This run uses the ASAP7 PDK with modified .lib files. The gates' delay, capacitance and power values were changed, so the results differ from those of the original ASAP7. The other PDK files (.lef, .gds, wire RC) are unchanged.

==> config.mk <==
export PLATFORM = asap7
export DESIGN_NAME = hazard_ctrl
export DESIGN_NICKNAME = d
export VERILOG_FILES = /design/src/rtl/hazard_ctrl.sv
export SDC_FILE = /design/constraint.sdc
export NUM_CORES = 1
export LEC_CHECK = 0
export BUFFER_PORTS_ARGS = -buffer_cell BUFx2_ASAP7_75t_R
export CAP_MARGIN = 20
export CORE_MARGIN = 1.2
export CORE_UTILIZATION = 50
export CORNER = WC
export CTS_CLUSTER_SIZE = 25
export DETAILED_ROUTE_END_ITERATION = 12
export MAX_ROUTING_LAYER = M5
export PLACE_DENSITY = 0.78
export SKIP_LAST_GASP = 1
export SLEW_MARGIN = 10
export SYNTH_ARGS = -nofsm -noshare
export SYNTH_HDL_FRONTEND = slang
export SYNTH_SLANG_ARGS = --single-unit
export WC_NLDM_LIB_FILES = /design/modified/asap7sc7p5t_AO_RVT_SS_nldm_211120.lib /design/modified/asap7sc7p5t_INVBUF_RVT_SS_nldm_220122.lib /design/modified/asap7sc7p5t_OA_RVT_SS_nldm_211120.lib /design/modified/asap7sc7p5t_SIMPLE_RVT_SS_nldm_211120.lib /design/modified/asap7sc7p5t_SEQ_RVT_SS_nldm_220123.lib
==> constraint.sdc <==
# times in ps, capacitances in fF
create_clock -name clk -period 570 [get_ports clk]
set_input_delay 114 -clock clk [delete_from_list [all_inputs] [get_ports clk]]
set_output_delay 114 -clock clk [all_outputs]
set_load 0.5 [all_outputs]
==> src/rtl/hazard_ctrl.sv <==
// hazard_ctrl: pipeline sequencing controller for the 5-stage LEGv8 core.
// Drives the PC/IF-ID write enables, the ID/EX bubble, per-stage flushes and
// the global freeze. It resolves data-memory waits, taken branches and
// load-use hazards in that priority order, and keeps saturating counters.
//
// Handshake: dmem_ready is a single-cycle completion strobe. While mem_access
// is high and dmem_ready is low, the access is outstanding and the pipeline
// freezes. The freeze lasts at most TIMEOUT consecutive cycles. The cycle in
// which mem_access and dmem_ready are both high completes the access.
module hazard_ctrl #(
  parameter int REG_W   = 5,
  parameter int TIMEOUT = 8,
  parameter int CNT_W   = 32
) (
  input  logic             clk,
  input  logic             reset,
  input  logic [REG_W-1:0] id_rn,
  input  logic [REG_W-1:0] id_rm,
  input  logic             id_uses_rn,
  input  logic             id_uses_rm,
  input  logic             ex_memread,
  input  logic [REG_W-1:0] ex_rd,
  input  logic             mem_branch_taken,
  input  logic             mem_access,
  input  logic             dmem_ready,
  output logic             pc_write,
  output logic             ifid_write,
  output logic             idex_bubble,
  output logic             ifid_flush,
  output logic             idex_flush,
  output logic             exmem_flush,
  output logic             pipe_en,
  output logic             mem_err,
  output logic [CNT_W-1:0] stall_cnt,
  output logic [CNT_W-1:0] flush_cnt,
  output logic             dbg_state
);

  typedef enum logic {
    ST_RUN   = 1'b0,
    ST_MWAIT = 1'b1
  } state_t;

  localparam int                WC_W      = $clog2(TIMEOUT + 1);
  localparam logic [WC_W-1:0]   TIMEOUT_V = WC_W'(TIMEOUT);
  localparam logic [REG_W-1:0]  XZR       = '1;
  localparam logic [CNT_W-1:0]  CNT_MAX   = '1;

  state_t            r_state;
  logic [WC_W-1:0]   r_wait_cnt;
  logic              r_mem_err;
  logic [CNT_W-1:0]  r_stall_cnt;
  logic [CNT_W-1:0]  r_flush_cnt;

  state_t            w_state_nxt;
  logic [WC_W-1:0]   w_wait_nxt;
  logic              w_err_nxt;
  logic              w_stall_inc;
  logic              w_flush_inc;
  logic              w_mem_block;
  logic              w_load_use;

  // Outstanding access, and a load in EX feeding a source register in ID (XZR never hazards)
  always_comb begin
    w_mem_block = mem_access && !dmem_ready;
    w_load_use  = ex_memread && (ex_rd != XZR) &&
                  ((id_uses_rn && (id_rn == ex_rd)) ||
                   (id_uses_rm && (id_rm == ex_rd)));
  end

  // Case selection: memory freeze, else (timeout fall-through) branch, load-use, normal
  always_comb begin
    w_state_nxt = ST_RUN;
    w_wait_nxt  = '0;
    w_err_nxt   = r_mem_err;
    w_stall_inc = 1'b0;
    w_flush_inc = 1'b0;
    pc_write    = 1'b0;
    ifid_write  = 1'b0;
    idex_bubble = 1'b0;
    ifid_flush  = 1'b0;
    idex_flush  = 1'b0;
    exmem_flush = 1'b0;
    pipe_en     = 1'b0;
    if (reset) begin
      if (w_mem_block && (r_wait_cnt < TIMEOUT_V)) begin
        // Whole pipeline held; a taken branch in MEM waits out the freeze
        w_state_nxt = ST_MWAIT;
        w_wait_nxt  = r_wait_cnt + WC_W'(1);
        w_stall_inc = 1'b1;
      end else begin
        // Still blocked here means the wait budget is spent: release and flag
        if (w_mem_block) begin
          w_err_nxt = 1'b1;
        end
        if (mem_branch_taken) begin
          pc_write    = 1'b1;
          ifid_write  = 1'b1;
          pipe_en     = 1'b1;
          ifid_flush  = 1'b1;
          idex_flush  = 1'b1;
          exmem_flush = 1'b1;
          w_flush_inc = 1'b1;
        end else if (w_load_use) begin
          idex_bubble = 1'b1;
          pipe_en     = 1'b1;
          w_stall_inc = 1'b1;
        end else begin
          pc_write    = 1'b1;
          ifid_write  = 1'b1;
          pipe_en     = 1'b1;
        end
      end
    end
  end

  // State, wait counter, sticky error and saturating counters
  always_ff @(posedge clk) begin
    if (!reset) begin
      r_state     <= ST_RUN;
      r_wait_cnt  <= '0;
      r_mem_err   <= 1'b0;
      r_stall_cnt <= '0;
      r_flush_cnt <= '0;
    end else begin
      r_state    <= w_state_nxt;
      r_wait_cnt <= w_wait_nxt;
      r_mem_err  <= w_err_nxt;
      if (w_stall_inc && (r_stall_cnt != CNT_MAX)) begin
        r_stall_cnt <= r_stall_cnt + CNT_W'(1);
      end
      if (w_flush_inc && (r_flush_cnt != CNT_MAX)) begin
        r_flush_cnt <= r_flush_cnt + CNT_W'(1);
      end
    end
  end

  assign mem_err   = r_mem_err;
  assign stall_cnt = r_stall_cnt;
  assign flush_cnt = r_flush_cnt;
  assign dbg_state = r_state;

endmodule
==> asap7_excerpts/config.mk <==
# Some lines of asap7/config.mk
# A value set with ?= is a default, which the design's own settings replace.
export DONT_USE_CELLS          = *x1p*_ASAP7* *xp*_ASAP7*
export DONT_USE_CELLS          += SDF* ICG*
export PLACE_DENSITY ?= 0.60
export MIN_ROUTING_LAYER       ?= M2
export MIN_CLK_ROUTING_LAYER   ?= M4
export MAX_ROUTING_LAYER       ?= M7
==> asap7_excerpts/tech.lef <==
# Some lines of asap7/lef/asap7_tech_1x_201209.lef
LAYER M2
  TYPE ROUTING ;
  DIRECTION HORIZONTAL ;
  WIDTH 0.018 ;
  PITCH 0.045 0.036 ;
END M2
LAYER M3
  TYPE ROUTING ;
  DIRECTION VERTICAL ;
  PITCH 0.036 ;
  WIDTH 0.018 ;
END M3
LAYER M4
  TYPE ROUTING ;
  DIRECTION HORIZONTAL ;
  PITCH 0.048 ;
  WIDTH 0.024 ;
END M4
LAYER M5
  TYPE ROUTING ;
  DIRECTION VERTICAL ;
  PITCH 0.048 ;
  WIDTH 0.024 ;
END M5
LAYER M6
  TYPE ROUTING ;
  DIRECTION HORIZONTAL ;
  PITCH 0.064 ;
  WIDTH 0.032 ;
END M6
LAYER M7
  TYPE ROUTING ;
  DIRECTION VERTICAL ;
  PITCH 0.064 ;
  WIDTH 0.032 ;
  TYPE ROUTING ;
  DIRECTION VERTICAL ;
END M7
# Some lines of asap7/lef/asap7sc7p5t_28_R_1x_220121a.lef
SITE asap7sc7p5t
  CLASS CORE ;
  SIZE 0.054 BY 0.270 ;
END asap7sc7p5t
==> asap7_excerpts/setRC.tcl <==
# Some lines of asap7/setRC.tcl
# kohm/um and fF/um, for estimates until the routed wires are extracted.
set_layer_rc -layer M2 -resistance 4.62311E-02 -capacitance 1.84542E-01
set_layer_rc -layer M3 -resistance 3.63251E-02 -capacitance 1.53955E-01
set_layer_rc -layer M4 -resistance 2.03083E-02 -capacitance 1.89434E-01
set_layer_rc -layer M5 -resistance 1.93005E-02 -capacitance 1.71593E-01
set_layer_rc -layer M6 -resistance 1.18619E-02 -capacitance 1.76146E-01
set_layer_rc -layer M7 -resistance 1.25311E-02 -capacitance 1.47030E-01
set_wire_rc -signal -resistance 3.23151E-02 -capacitance 1.73323E-01
set_wire_rc -clock -resistance 5.13971E-02 -capacitance 1.44549E-01
==> asap7_excerpts/modified/cells.lib <==
/* Modified .lib (not the original ASAP7 values) */
/* Excerpt of the modified library that the flow read. Cells: for some kinds of gate, the type with
   the most instances after synthesis of run 1. It also covers part of the worst setup path after
   layout of run 1. Delay tables are given for some arcs of that path, cut to the rows and columns
   near its slews and loads. Further tables are examples, with their first few index points only.
   All files have the units and conditions of the first. Everything else is left out. */
/* /design/modified/asap7sc7p5t_AO_RVT_SS_nldm_211120.lib (modified) */
library (asap7sc7p5t_AO_RVT_SS_nldm_211120) {
  delay_model : table_lookup;
  capacitive_load_unit (1,ff);
  leakage_power_unit : "1pW";
  time_unit : "1ps";
  voltage_unit : "1V";
  nom_voltage : 0.63;
  lu_table_template (delay_template_7x7_x1) {
    variable_1 : input_net_transition;
    variable_2 : total_output_net_capacitance;
  }
  cell (AOI211x1_ASAP7_75t_R) {
    area : 0.17496;
    leakage_power () {
      value : 2505.24;
    }
    pin (Y) {
      direction : output;
      function : "(!A1 * !B * !C) + (!A2 * !B * !C)";
      timing () {
        related_pin : "A1";
        timing_sense : negative_unate;
        timing_type : combinational;
        cell_rise (delay_template_7x7_x1) {
          index_1 ("5, 10, 20");
          index_2 ("0.72, 1.44, 2.88");
          values ( \
            "16.3012, 21.9928, 33.328", \
            "17.4565, 23.1526, 34.4958", \
            "19.2926, 25.0243, 36.3744" \
          );
        }
      }
    }
    pin (A1) {
      direction : input;
      capacitance : 0.775946;
    }
    pin (A2) {
      direction : input;
      capacitance : 0.859719;
    }
    pin (B) {
      direction : input;
      capacitance : 0.836518;
    }
    pin (C) {
      direction : input;
      capacitance : 0.922497;
    }
  }
}
/* /design/modified/asap7sc7p5t_INVBUF_RVT_SS_nldm_220122.lib (modified) */
library (asap7sc7p5t_INVBUF_RVT_SS_nldm_211120) {
  lu_table_template (delay_template_7x7_x1) {
    variable_1 : input_net_transition;
    variable_2 : total_output_net_capacitance;
  }
  power_lut_template (power_template_7x7_x1) {
    variable_1 : input_transition_time;
    variable_2 : total_output_net_capacitance;
  }
  cell (BUFx2_ASAP7_75t_R) {
    area : 0.0729;
    leakage_power () {
      value : 1829.32;
    }
    pin (Y) {
      direction : output;
      function : "A";
      timing () {
        related_pin : "A";
        timing_sense : positive_unate;
        timing_type : combinational;
        cell_rise (delay_template_7x7_x1) {
          index_1 ("5, 10, 20");
          index_2 ("1.44, 2.88");
          values ( \
            "19.7698, 24.0609", \
            "21.3064, 25.6167", \
            "24.2166, 28.488" \
          );
        }
      }
    }
    pin (A) {
      direction : input;
      capacitance : 0.54702;
    }
  }
  cell (INVx1_ASAP7_75t_R) {
    area : 0.04374;
    leakage_power () {
      value : 954.663;
    }
    pin (Y) {
      direction : output;
      function : "!A";
      timing () {
        related_pin : "A";
        timing_sense : negative_unate;
        timing_type : combinational;
        cell_rise (delay_template_7x7_x1) {
          index_1 ("5, 10, 20");
          index_2 ("0.72, 1.44, 2.88");
          values ( \
            "11.8239, 17.4017, 28.4157", \
            "13.9295, 19.5459, 30.5724", \
            "18.0999, 23.8343, 34.8856" \
          );
        }
      }
      internal_power () {
        related_pin : "A";
        rise_power (power_template_7x7_x1) {
          index_1 ("5, 10, 20");
          index_2 ("0.72, 1.44");
          values ( \
            "0.116013, 0.117804", \
            "0.112696, 0.115249", \
            "0.108896, 0.110661" \
          );
        }
      }
    }
    pin (A) {
      direction : input;
      capacitance : 0.596129;
    }
  }
}
/* /design/modified/asap7sc7p5t_OA_RVT_SS_nldm_211120.lib (modified) */
library (asap7sc7p5t_OA_RVT_SS_nldm_211120) {
  lu_table_template (delay_template_7x7_x1) {
    variable_1 : input_net_transition;
    variable_2 : total_output_net_capacitance;
  }
  cell (OAI21x1_ASAP7_75t_R) {
    area : 0.11664;
    leakage_power () {
      value : 3646.59;
    }
    pin (Y) {
      direction : output;
      function : "(!A1 * !A2) + (!B)";
      timing () {
        related_pin : "A1";
        timing_sense : negative_unate;
        timing_type : combinational;
        cell_rise (delay_template_7x7_x1) {
          index_1 ("5, 10, 20");
          index_2 ("0.72, 1.44, 2.88");
          values ( \
            "16.4722, 21.5692, 31.6068", \
            "18.01, 23.0828, 33.1926", \
            "21.3078, 26.3934, 36.5216" \
          );
        }
      }
    }
    pin (A1) {
      direction : input;
      capacitance : 0.997393;
    }
    pin (A2) {
      direction : input;
      capacitance : 0.848136;
    }
    pin (B) {
      direction : input;
      capacitance : 1.13253;
    }
  }
}
/* /design/modified/asap7sc7p5t_SIMPLE_RVT_SS_nldm_211120.lib (modified) */
library (asap7sc7p5t_SIMPLE_RVT_SS_nldm_211120) {
  lu_table_template (delay_template_7x7_x1) {
    variable_1 : input_net_transition;
    variable_2 : total_output_net_capacitance;
  }
  power_lut_template (power_template_7x7_x1) {
    variable_1 : input_transition_time;
    variable_2 : total_output_net_capacitance;
  }
  cell (AND3x1_ASAP7_75t_R) {
    area : 0.08748;
    leakage_power () {
      value : 2171.23;
    }
    pin (Y) {
      direction : output;
      function : "(A * B * C)";
    }
    pin (A) {
      direction : input;
      capacitance : 0.493801;
    }
    pin (B) {
      direction : input;
      capacitance : 0.46002;
    }
    pin (C) {
      direction : input;
      capacitance : 0.459309;
    }
  }
  cell (AND3x2_ASAP7_75t_R) {
    area : 0.10206;
    pin (Y) {
      direction : output;
      function : "(A * B * C)";
      timing () {
        related_pin : "B";
        timing_sense : positive_unate;
        timing_type : combinational;
        cell_fall (delay_template_7x7_x1) {
          index_1 ("10, 20, 40");
          index_2 ("1.44, 2.88");
          values ( \
            "38.1605, 44.4612", \
            "43.4547, 49.7121", \
            "53.1368, 59.4531" \
          );
        }
      }
    }
    pin (A) {
      direction : input;
      capacitance : 0.493261;
    }
    pin (B) {
      direction : input;
      capacitance : 0.458534;
    }
    pin (C) {
      direction : input;
      capacitance : 0.488;
    }
  }
  cell (NAND2x1_ASAP7_75t_R) {
    area : 0.08748;
    leakage_power () {
      value : 2080.6;
    }
    pin (Y) {
      direction : output;
      function : "(!A) + (!B)";
      timing () {
        related_pin : "A";
        timing_sense : negative_unate;
        timing_type : combinational;
        cell_rise (delay_template_7x7_x1) {
          index_1 ("5, 10");
          index_2 ("0.72, 1.44, 2.88");
          values ( \
            "18.4174, 24.2573, 35.691", \
            "20.4404, 26.3304, 37.8116" \
          );
        }
      }
    }
    pin (A) {
      direction : input;
      capacitance : 0.906401;
    }
    pin (B) {
      direction : input;
      capacitance : 0.905955;
    }
  }
  cell (NOR2x1_ASAP7_75t_R) {
    area : 0.08748;
    leakage_power () {
      value : 2515.71;
    }
    pin (Y) {
      direction : output;
      function : "(!A * !B)";
      timing () {
        related_pin : "A";
        timing_sense : negative_unate;
        timing_type : combinational;
        cell_rise (delay_template_7x7_x1) {
          index_1 ("5, 10");
          index_2 ("0.72, 1.44");
          values ( \
            "13.3869, 17.851", \
            "14.9537, 19.4509" \
          );
        }
      }
    }
    pin (A) {
      direction : input;
      capacitance : 0.761566;
    }
    pin (B) {
      direction : input;
      capacitance : 0.77408;
    }
  }
  cell (OR2x6_ASAP7_75t_R) {
    area : 0.17496;
    pin (Y) {
      direction : output;
      function : "(A) + (B)";
      timing () {
        related_pin : "B";
        timing_sense : positive_unate;
        timing_type : combinational;
        cell_fall (delay_template_7x7_x1) {
          index_1 ("20, 40");
          index_2 ("2.88, 5.76, 11.52");
          values ( \
            "58.1615, 64.0336, 73.4046", \
            "64.8196, 70.678, 80.0019" \
          );
        }
      }
    }
    pin (A) {
      direction : input;
      capacitance : 0.749999;
    }
    pin (B) {
      direction : input;
      capacitance : 0.738697;
    }
  }
  cell (OR3x1_ASAP7_75t_R) {
    area : 0.08748;
    leakage_power () {
      value : 1430.07;
    }
    pin (Y) {
      direction : output;
      function : "(A) + (B) + (C)";
      timing () {
        related_pin : "C";
        timing_sense : positive_unate;
        timing_type : combinational;
        cell_fall (delay_template_7x7_x1) {
          index_1 ("40, 80");
          index_2 ("0.72, 1.44");
          values ( \
            "67.448, 74.8925", \
            "75.4132, 83.1488" \
          );
        }
      }
    }
    pin (A) {
      direction : input;
      capacitance : 0.433851;
    }
    pin (B) {
      direction : input;
      capacitance : 0.403613;
    }
    pin (C) {
      direction : input;
      capacitance : 0.404025;
    }
  }
  cell (OR4x1_ASAP7_75t_R) {
    area : 0.10206;
    pin (Y) {
      direction : output;
      function : "(A) + (B) + (C) + (D)";
      timing () {
        related_pin : "C";
        timing_sense : positive_unate;
        timing_type : combinational;
        cell_fall (delay_template_7x7_x1) {
          index_1 ("20, 40");
          index_2 ("1.44, 2.88");
          values ( \
            "87.7603, 101.393", \
            "92.4207, 106.07" \
          );
        }
      }
      timing () {
        related_pin : "D";
        timing_sense : positive_unate;
        timing_type : combinational;
        cell_fall (delay_template_7x7_x1) {
          index_1 ("20, 40, 80, 160");
          index_2 ("0.72, 1.44, 2.88");
          values ( \
            "80.6018, 89.1309, 102.759", \
            "84.9039, 93.4431, 107.061", \
            "92.3048, 100.953, 114.62", \
            "101.552, 110.638, 124.917" \
          );
        }
      }
    }
    pin (A) {
      direction : input;
      capacitance : 0.437651;
    }
    pin (B) {
      direction : input;
      capacitance : 0.402805;
    }
    pin (C) {
      direction : input;
      capacitance : 0.399624;
    }
    pin (D) {
      direction : input;
      capacitance : 0.414707;
    }
  }
  cell (OR4x2_ASAP7_75t_R) {
    area : 0.11664;
    pin (Y) {
      direction : output;
      function : "(A) + (B) + (C) + (D)";
      timing () {
        related_pin : "A";
        timing_sense : positive_unate;
        timing_type : combinational;
        cell_fall (delay_template_7x7_x1) {
          index_1 ("40, 80, 160");
          index_2 ("1.44, 2.88");
          values ( \
            "95.5657, 105.451", \
            "110.327, 120.168", \
            "133.759, 143.964" \
          );
        }
      }
    }
    pin (A) {
      direction : input;
      capacitance : 0.4364;
    }
    pin (B) {
      direction : input;
      capacitance : 0.401137;
    }
    pin (C) {
      direction : input;
      capacitance : 0.399263;
    }
    pin (D) {
      direction : input;
      capacitance : 0.413395;
    }
  }
  cell (XNOR2x2_ASAP7_75t_R) {
    area : 0.16038;
    leakage_power () {
      value : 3903.15;
    }
    pin (Y) {
      direction : output;
      function : "(A * B) + (!A * !B)";
      timing () {
        related_pin : "A";
        timing_sense : positive_unate;
        timing_type : combinational;
        when : "B";
        cell_rise (delay_template_7x7_x1) {
          index_1 ("5, 10, 20");
          index_2 ("1.44, 2.88");
          values ( \
            "41.2492, 48.8617", \
            "42.961, 50.5763", \
            "46.335, 53.9363" \
          );
        }
      }
      internal_power () {
        related_pin : "B";
        when : "!A";
        rise_power (power_template_7x7_x1) {
          index_1 ("5, 10, 20");
          index_2 ("1.44, 2.88, 5.76");
          values ( \
            "0.54654, 0.554338, 0.561887", \
            "0.541539, 0.549173, 0.55675", \
            "0.536606, 0.544284, 0.551899" \
          );
        }
      }
    }
    pin (A) {
      direction : input;
      capacitance : 0.965344;
    }
    pin (B) {
      direction : input;
      capacitance : 0.918906;
    }
  }
}
/* /design/modified/asap7sc7p5t_SEQ_RVT_SS_nldm_220123.lib (modified) */
library (asap7sc7p5t_SEQ_RVT_SS_nldm_220123) {
  lu_table_template (delay_template_7x7) {
    variable_1 : input_net_transition;
    variable_2 : total_output_net_capacitance;
  }
  power_lut_template (passive_power_template_7x1) {
    variable_1 : input_transition_time;
  }
  cell (DFFHQNx1_ASAP7_75t_R) {
    area : 0.2916;
    leakage_power () {
      value : 3935.3;
    }
    pin (QN) {
      direction : output;
      function : "IQN";
      timing () {
        related_pin : "CLK";
        timing_sense : non_unate;
        timing_type : rising_edge;
        cell_fall (delay_template_7x7) {
          index_1 ("10, 20, 40");
          index_2 ("0.72, 1.44");
          values ( \
            "81.3696, 90.9191", \
            "85.5312, 95.0807", \
            "93.3876, 102.932" \
          );
        }
      }
    }
    pin (CLK) {
      direction : input;
      capacitance : 0.410907;
      internal_power () {
        when : "(!D * !QN)";
        fall_power (passive_power_template_7x1) {
          index_1 ("5, 10");
          values ( \
            "0.356529, 0.354867" \
          );
        }
      }
    }
    pin (D) {
      direction : input;
      capacitance : 0.482748;
    }
    ff (IQN,IQNN) {
      clocked_on : "CLK";
      next_state : "!D";
    }
  }
}
(results with the modified .lib)
# Cells and area after synthesis of run 1, for the excerpt's cell types
# synth_cell_usage
lib_cell	count	area_um2
INVx1	78	3.412
DFFHQNx1	70	20.412
OR3x1	34	2.974
BUFx2	30	2.187
AND3x1	29	2.537
OR4x1	23	2.347
OAI21x1	21	2.449
XNOR2x2	20	3.208
NAND2x1	12	1.050
NOR2x1	12	1.050
AOI211x1	9	1.575
OR4x2	2	0.233
OR2x6	1	0.175
AND3x2	1	0.102
other types (20)	106	13.020
all cells	448	56.731

# Slew, load and delay along the final worst setup path of run 1
# Loads are pin plus wire capacitance. Wire resistance can move a delay away from a plain table lookup.
# layout_launch
kind	reg2reg
launch_clk_at_ps	74.2
# layout_arcs
lib_cell	pins	edges	input_wire_delay_ps	input_slew_ps	fanout	load_cap_fF	arc_delay_ps
DFFHQNx1	CLK -> QN	rise -> fall	0.0	38.7	2	1.10	97.9
OR4x1	D -> Y	fall -> fall	0.1	40.4	2	1.49	93.9
OR4x2	A -> Y	fall -> fall	0.1	41.3	2	1.47	96.2
OR2x6	B -> Y	fall -> fall	0.1	37.4	6	3.83	65.7
OR4x1	C -> Y	fall -> fall	0.5	26.8	3	2.23	96.7
OR3x1	C -> Y	fall -> fall	0.3	53.7	2	1.42	77.4
AND3x2	B -> Y	fall -> fall	0.1	35.5	1	0.60	47.3
# layout_path_end
t_arrival_ps	650.6
required_time_ps	640.4
path_slack_ps	-10.2

(results with the modified .lib)
==> results of run 1 <==
-- cell families (layout without fill, tap and decap cells) --
family / Yosys count / after routing / synth area share
AOI/OAI and AO/OA: 78 / 78 / 0.1915
buffers and inverters: 110 / 283 / 0.1028
xor gates and xnor gates: 21 / 21 / 0.05937
and+or+nand+nor: 169 / 169 / 0.2866
DFF: 70 / 70 / 0.3598
-- per-layer routing --
layer	vias up	track usage
M3	289	0.1823
M1	1873	-
M2	2384	0.1939
M7	-	-
M5	0	0.02686
M6	0	-
M4	66	0.02703
-- flip-flops by register name (all words and copies together), names as in the netlist --
signal / count
dbg_state: 1
flush_cnt: 32
mem_err: 1
r_wait_cnt: 4
stall_cnt: 32
-- stage by stage --
stage          utilization  setup TNS, ps  power [mW]  hold slack (ps)  instances
2_1_floorplan            -         -248.6      0.1086            86.11        448
3_3_place_gp        0.6391              0      0.1154            88.96        663
3_5_place_dp        0.6391         -6.064      0.1157            90.12        663
4_1_cts             0.6543         -32.48      0.1859            89.86        682
5_1_grt             0.6653         -185.9      0.1905            94.09        697
6_report            0.6653         -31.20      0.1854            89.50        697
-- worst paths after layout --
check                              startpoint  slack, ps            end
worst min-delay path            flush_cnt[31]         89  flush_cnt[31]
worst max register to register  stall_cnt[13]        -10  stall_cnt[21]
worst max-delay path            stall_cnt[13]        -10  stall_cnt[21]
worst min register to register  flush_cnt[31]         89  flush_cnt[31]
-- final cells by class --
type | count | area, sq um | area share
clock inverter | 3 | 0.2333 | 0.003229
timing repair buffer | 191 | 14.36 | 0.1988
clock buffer | 11 | 1.035 | 0.01433
inverter | 78 | 3.426 | 0.04743
sequential | 70 | 20.41 | 0.2825
tap | 76 | 2.216 | 0.03068
multi-input combinational | 268 | 30.56 | 0.4230
-- cell usage in the layout (no fill, tap or decap), types with 9 or more instances in the layout --
master    count
OR5x1         9
DFFHQNx1     70
AND3x1       29
INVx1        77
XNOR2x2      20
OR4x1        23
BUFx2       188
OR2x2        10
OAI21x1      21
AOI211x1      9
AND4x1        9
AND2x2       14
OR3x1        34
OA31x2        9
NOR2x1       12
NAND2x1      12
-- repair_timing --
action / in CTS / in global routing
pin swaps: 4 / 14
setup buffers: 5 / 15
gates resized for setup: 0 / 4
endpoints found under the setup margin: 9 / 32
-- report_power, final --
group          total [mW]  switching (mW)  internal (mW)  leakage [nW]
sequential         0.0911        0.000358         0.0905           220
combinational      0.0209         0.00889         0.0109          1060
clock              0.0734          0.0377         0.0357          20.3
==> run_results.csv, run 1 <==
group,metric,value,unit
outcome,status,"complete, but fails checks",
outcome,violations,"setup timing",
worst_setup_path,cp_max_fo,6,
clocking,cts_made_buffers,9,
clocking,cts_max_path_buffers,2,
placement,gp_congestion,0.5974,
placement,placement.cell_area,69.40,sq um
final_layout,fill_cells,577,
detailed_routing,dr_wl_m4,113,um
worst_setup_path,slowest_delay,98,ps
clocking,cts_hold_buf,0,
yosys,synthTopCellsByCount,"INVx1 (78), DFFHQNx1 (70), OR3x1 (34)",
worst_setup_path,startpoint_type,"flip-flop",
yosys,yosysMostFrequentCell,"INVx1",
detailed_routing,m2_length,440,um
sta,fin_skew,8.241,ps
yosys,ys_types,34,
clocking,insertion_delay,77,ps
worst_setup_path,arrival,651,ps
yosys,syn-num-nets,471,
floorplan,die-height,13.05,um
detailed_routing,antenna_left,0,
floorplan,boundaryPins,96,
floorplan,die-area,170.3,sq um
worst_setup_path,crit_slowest_cell,"DFFHQNx1",
detailed_routing,top_layer_used,"M5",
final_layout,num_antenna_cells,0,
placement,io_buffers,95,
worst_setup_path,cp-end-kind,"flip-flop",
yosys,yosysSeqAreaShare,0.3598,
worst_setup_path,cp_top_family,"simple AND/OR/NAND/NOR gates",
detailed_routing,drt_iter0_drc,66,
worst_setup_path,reg2reg_depth,6,
yosys,synthArstFlopShare,0,
sta,fin_crit_sh,1.018,
floorplan,coreArea,108.6,sq um
final_layout,final_area,72.24,sq um
pwr,p_leak,1302,nW
grt,grt_max_degree,69,
min_path,hold_path_class,"reg -> reg",
worst_setup_path,cp_common_cell,"OR4x1",
yosys,syn_area,56.73,sq um
worst_setup_path,critical_path_depth,6,
yosys,syn_area_per_cell,0.1266,sq um
floorplan,die_w,13.05,um
worst_setup_path,worstSetupPathType,"reg -> reg",
sta,slew_headroom,0.4015,
grt,overflow,0,
placement,hpwl,958.3,um
grt,grt_util_all_layers,0.1153,
clocking,ctsHtreeMaxLevel,3,
run,maxCapViolCount,0,
yosys,netlist.top_cell.by_area,"DFFHQNx1",
clocking,clkSinkCount,70,
worst_setup_path,cp.required,640,ps
detailed_routing,routed_wl,1233,um
pwr,vdd_drop_max,1482,uV
clocking,clk_pin_slew_worst_paths,39,ps
detailed_routing,wl_per_cell,1.769,um
sta,min_period,580.2,ps
floorplan,start_util,0.5224,
detailed_routing,dr.pass1.iters,4,
sta,drv_slew,0,
yosys,syn-instance-count,448,
final_layout,drive_gt1_frac,0.4638,
sta,hold_viol,0,
floorplan,fp-row-count,38,
yosys,ys_top_cells_by_area,"DFFHQNx1 (36%), INVx1 (6.0%), XNOR2x2 (5.7%)",
worst_setup_path,critPathBufInv,0,
pwr,power_density,2566,nW/um^2
yosys,synthFlopType,"DFFHQNx1",
detailed_routing,routed_via_density,6.617,
sta,fmax,1724,MHz
grt,grt_pass1_vias,4342,
detailed_routing,drcViolationCount,0,
detailed_routing,dr_wl_m3,627,um
worst_setup_path,crit_chain,"OR4x1, OR4x2, OR2x6, OR4x1, OR3x1, AND3x2",
min_path,worstHoldPathCells,1,
clocking,cts_root_buf,"BUFx2",
sta,worst_pin_slew,191.5,ps
final_layout,areaGrowthSynthToFinish,27.34,%
clocking,cts_tree,"built",
yosys,ys_warn_count,1,
detailed_routing,vias,4612,
yosys,synth_top_area_share,0.3598,
sta,setup_viol,6,
yosys,synth_seq_cells,70,
final_layout,nNetsFinal,641,
placement,post-place-ws,-3.548,ps
sta,rsz0062_at_grt,"true",
grt,grt_pass1_wl,1976,um
sta,layout_setup_ws,-10.18,ps
(Power assumes the default switching activity.)
==> inputs of run 2 (changes only) <==
- CTS_CLUSTER_SIZE: 25 -> 8
- SETUP_SLACK_MARGIN: default -> 2.0
(results with the modified .lib)
==> run_results.csv, run 2 (same netlist as run 1, synthesis figures left out) <==
group,metric,value,unit
floorplan,coreArea,108.6,sq um
detailed_routing,wl_per_cell,1.771,um
grt,grt_pass1_wl,2004,um
sta,drv_slew,0,
sta,fin_crit_sh,1.017,
worst_setup_path,worstSetupPathType,"reg -> reg",
sta,layout_setup_ws,-9.660,ps
min_path,hold_path_class,"in -> reg",
final_layout,final_cell_mix,"BUFx2 (195), INVx1 (77), DFFHQNx1 (70), OR3x1 (34), AND3x1 (29)",
pwr,p_leak,1321,nW
final_layout,nNetsFinal,644,
sta,hold_viol,0,
sta,min_period,579.7,ps
worst_setup_path,startpoint_type,"flip-flop",
final_layout,register_area,20.41,sq um
clocking,cts_tree,"built",
placement,hpwl,958,um
clocking,cts_hold_buf,0,
clocking,cts_max_path_buffers,2,
worst_setup_path,slowest_delay,99,ps
placement,gp_congestion,0.5751,
detailed_routing,drt_iter0_drc,93,
pwr,power_density,2816,nW/um^2
final_layout,fill_cells,559,
floorplan,boundaryPins,96,
grt,grt_pass1_vias,4488,
final_layout,num_antenna_cells,0,
detailed_routing,antenna_left,0,
sta,worst_pin_slew,212.8,ps
worst_setup_path,crit_chain,"OR4x1, OR4x2, OR2x6, OR4x1, OR3x1, AND3x2",
worst_setup_path,critPathBufInv,0,
worst_setup_path,crit_slowest_cell,"DFFHQNx1",
clocking,clkSinkCount,70,
outcome,violations,"setup timing",
clocking,clk_pin_slew_worst_paths,43,ps
sta,setup_viol,7,
detailed_routing,dr.pass1.iters,2,
placement,placement.cell_area,69.71,sq um
clocking,cts_made_buffers,9,
worst_setup_path,cp_top_family,"simple AND/OR/NAND/NOR gates",
placement,io_buffers,95,
placement,post-place-ws,-3.151,ps
floorplan,fp-row-count,38,
sta,fin_skew,8.499,ps
grt,overflow,0,
final_layout,final_common_cell,"BUFx2",
outcome,status,"complete, but fails checks",
run,maxCapViolCount,0,
floorplan,die_w,13.05,um
grt,grt_most_used_layer,"M2",
worst_setup_path,arrival,654,ps
sta,fmax,1725,MHz
worst_setup_path,cp_common_cell,"OR4x1",
final_layout,final_area,73.13,sq um
grt,grt_util_all_layers,0.1177,
detailed_routing,routed_via_density,6.654,
final_layout,areaGrowthSynthToFinish,28.91,%
clocking,cts_root_buf,"BUFx2",
grt,m3_usage,0.1794,
final_layout,multiInputGateArea,30.82,sq um
worst_setup_path,cp-end-kind,"flip-flop",
floorplan,die-area,170.3,sq um
grt,grt_max_degree,48,
floorplan,start_util,0.5224,
grt,use_m2,0.1939,
clocking,insertion_delay,79,ps
floorplan,die-height,13.05,um
detailed_routing,drcViolationCount,0,
worst_setup_path,cp_max_fo,5,
worst_setup_path,cp.required,645,ps
sta,slew_headroom,0.3350,
pwr,p_total,0.2059,mW
final_layout,drive_gt1_frac,0.4728,
pwr,vdd_drop_max,1838,uV
clocking,ctsHtreeMaxLevel,3,
grt,gr-usage-m4,0.02585,
sta,rsz0062_at_grt,"true",
detailed_routing,routed_wl,1243,um
detailed_routing,vias,4671,
[run 2: changes by cell type in the layout (fill, tap and decap cells not counted), sizes merged]
cell and change:
INV -2, BUF +7
[run 2: path summary, 6_finish.rpt]
path	from	to	slack (ps)	cells after the start
max	stall_cnt[16]	stall_cnt[21]	-10	6
min	reset	r_wait_cnt[3]	73	2
max reg2reg	stall_cnt[16]	stall_cnt[21]	-10	6
min reg2reg	flush_cnt[31]	flush_cnt[31]	91	1
[run 2: power breakdown]
group,switching (mW),internal [mW],total [mW]
Combinational,0.00899,0.0111,0.0211
Clock,0.0387,0.0549,0.0937
Sequential,0.000390,0.0905,0.0911
Total,0.0481,0.157,0.206
[run 2: timing repair]
action	4_1_cts	5_1_grt
gates resized for setup	3	6
endpoints found under the setup margin	24	34
pin swaps	14	29
setup buffers	7	12
[run 2: routing by layer]
metal	part of all wire	wire length [um]
M2	0.37	455
M3	0.48	598
M4	0.096	119
M5	0.056	69
M6	0	0
M7	0	0
[run 2: final cells by class]
class	count	area share
Timing Repair Buffer	194	0.1994
Tap cell	76	0.03030
Sequential cell	70	0.2791
Inverter	78	0.04685
Clock inverter	1	0.001196
Multi-Input combinational cell	268	0.4215
Clock buffer	15	0.02173
[run 2: through the flow]
stage | setup TNS (ps) | hold WS, ps | util | cells
2_1_floorplan | -245.6 | 86.11 | - | 448
3_3_place_gp | 0 | 89.97 | 0.6419 | 667
3_5_place_dp | -4.899 | 92.09 | 0.6419 | 667
4_1_cts | -3.334 | 70.05 | 0.6638 | 690
5_1_grt | -168.5 | 65.61 | 0.6735 | 702
6_report | -27.15 | 72.77 | 0.6735 | 702
==> inputs of run 3 (changes only) <==
- PLACE_DENSITY: 0.78 -> 0.8
- TNS_END_PERCENT: default -> 30
(results with the modified .lib)
==> run_results.csv, run 3 (same netlist as run 1, synthesis figures left out) <==
group,metric,value,unit
floorplan,coreArea,108.6,sq um
pwr,vdd_drop_max,1406,uV
clocking,cts_root_buf,"BUFx2",
worst_setup_path,rrSetupSlack,-11,ps
sta,min_period,581.1,ps
clocking,cts_tree,"built",
detailed_routing,dr_wl_m4,106,um
sta,fin_skew,7.336,ps
final_layout,final_cell_mix,"BUFx2 (185), INVx1 (77), DFFHQNx1 (70), OR3x1 (34), AND3x1 (29)",
floorplan,start_util,0.5224,
final_layout,areaGrowthSynthToFinish,27.65,%
final_layout,multiInputGateArea,30.75,sq um
worst_setup_path,cp-endpoint,"flush_cnt[19]",
sta,layout_setup_ws,-11.08,ps
outcome,violations,"setup timing",
grt,grt_max_degree,45,
sta,setup-tns-final,-51.28,ps
clocking,cts_made_buffers,9,
min_path,hold_path_class,"reg -> reg",
final_layout,num_antenna_cells,0,
grt,overflow,0,
sta,setup_viol,10,
detailed_routing,top_layer_used,"M5",
run,maxCapViolCount,0,
sta,rsz0062_at_grt,"true",
final_layout,nNetsFinal,636,
worst_setup_path,r2r_start,"flush_cnt[2]",
floorplan,die-area,170.3,sq um
final_layout,fill_cells,595,
clocking,cts_max_path_buffers,2,
detailed_routing,routed_wl,1229,um
worst_setup_path,critPathLaunch,"flush_cnt[2]",
worst_setup_path,worstSetupPathType,"reg -> reg",
pwr,p_leak,1304,nW
detailed_routing,dr_wl_m3,615,um
detailed_routing,vias,4591,
final_layout,final_common_cell,"BUFx2",
grt,grt_pass1_wl,1961,um
detailed_routing,antenna_left,0,
worst_setup_path,reg2reg_to,"flush_cnt[19]",
detailed_routing,drcViolationCount,0,
worst_setup_path,reg2reg_depth,8,
sta,fin_crit_sh,1.019,
floorplan,die-height,13.05,um
worst_setup_path,cp.required,620,ps
placement,placedCellCount,660,
pwr,power_density,2749,nW/um^2
detailed_routing,routed_via_density,6.615,
floorplan,fp-row-count,38,
grt,grt_util_all_layers,0.1150,
outcome,status,"complete, but fails checks",
clocking,insertion_delay,76,ps
worst_setup_path,cp_max_fo,10,
sta,fmax,1721,MHz
worst_setup_path,cp-end-kind,"flip-flop",
floorplan,die_w,13.05,um
sta,slew_headroom,0.4210,
clocking,clkSinkCount,70,
final_layout,register_area,20.41,sq um
placement,post-place-ws,-7.100,ps
detailed_routing,dr.pass1.iters,4,
clocking,cts_hold_buf,0,
clocking,ctsHtreeMaxLevel,3,
pwr,p_total,0.1991,mW
sta,hold_viol,0,
worst_setup_path,startpoint_type,"flip-flop",
placement,placement.cell_area,69.15,sq um
detailed_routing,drt_iter0_drc,111,
detailed_routing,wl_per_cell,1.771,um
final_layout,drive_gt1_frac,0.4644,
min_path,holdCritStartpoint,"flush_cnt[31]",
placement,gp_congestion,0.5738,
worst_setup_path,arrival,631,ps
placement,hpwl,964.8,um
final_layout,final_area,72.42,sq um
final_layout,fin_cells,694,
clocking,clk_pin_slew_worst_paths,40,ps
floorplan,boundaryPins,96,
grt,grt_pass1_vias,4410,
detailed_routing,m2_length,441,um
sta,drv_slew,0,
placement,io_buffers,95,
sta,worst_pin_slew,185.3,ps
-- run 3: changes by cell type in the layout (fill, tap and decap cells not counted), sizes merged --
| cell | previous run | this run |
|---|---|---|
| BUF | 209 | 200 |
| INV | 79 | 80 |
-- run 3: worst min-delay path by stage --
stage / end / slack [ps] / cells past startpoint
3_3_place_gp: flush_cnt[31] / 90 / 1
3_5_place_dp: flush_cnt[31] / 91 / 1
4_1_cts: flush_cnt[31] / 90 / 1
5_1_grt: mem_err / 92 / 3
6_report: flush_cnt[31] / 89 / 1
2_1_floorplan: stall_cnt[31] / 86 / 1
-- run 3: layout make-up --
cell class	instances	area share
multi-input combinational	268	0.4246
clock buffer	14	0.02013
timing repair buffer	186	0.1935
sequential	70	0.2819
inverter	78	0.04731
clock inverter	2	0.002013
tap	76	0.03060
-- run 3: layer usage --
metal	global-route usage	vias to the layer above
M7	-	-
M2	0.1895	2389
M4	0.02561	75
M1	-	1864
M3	0.1802	263
M5	0.03468	0
M6	-	0
-- run 3: worst max-delay path, cell delays in order (launching register included) --
cell and delay (ps):
DFFHQNx1 101, OR3x1 72, OR2x2 61, OR5x1 84, BUFx3 35, OR4x1 93, BUFx2 34, OAI21x1 18
AND3x1 56
-- run 3: repair_timing --
item / CTS / global route
pin swaps: 2 / 16
gates resized for setup: 0 / 3
setup buffers: 3 / 15
setup endpoints to repair: 14 / 36
-- run 3: report_power, final --
group	internal, mW	switching (mW)
Clock	0.0502	0.0371
Sequential	0.0906	0.000348
Combinational	0.0107	0.00879
Total	0.152	0.0463
-- run 3: metrics by stage --
step,util,hold WS [ps]
2_1_floorplan,-,86.11
3_3_place_gp,0.6368,89.94
3_5_place_dp,0.6368,90.84
4_1_cts,0.6536,90.19
5_1_grt,0.6669,91.54
6_report,0.6669,89.20
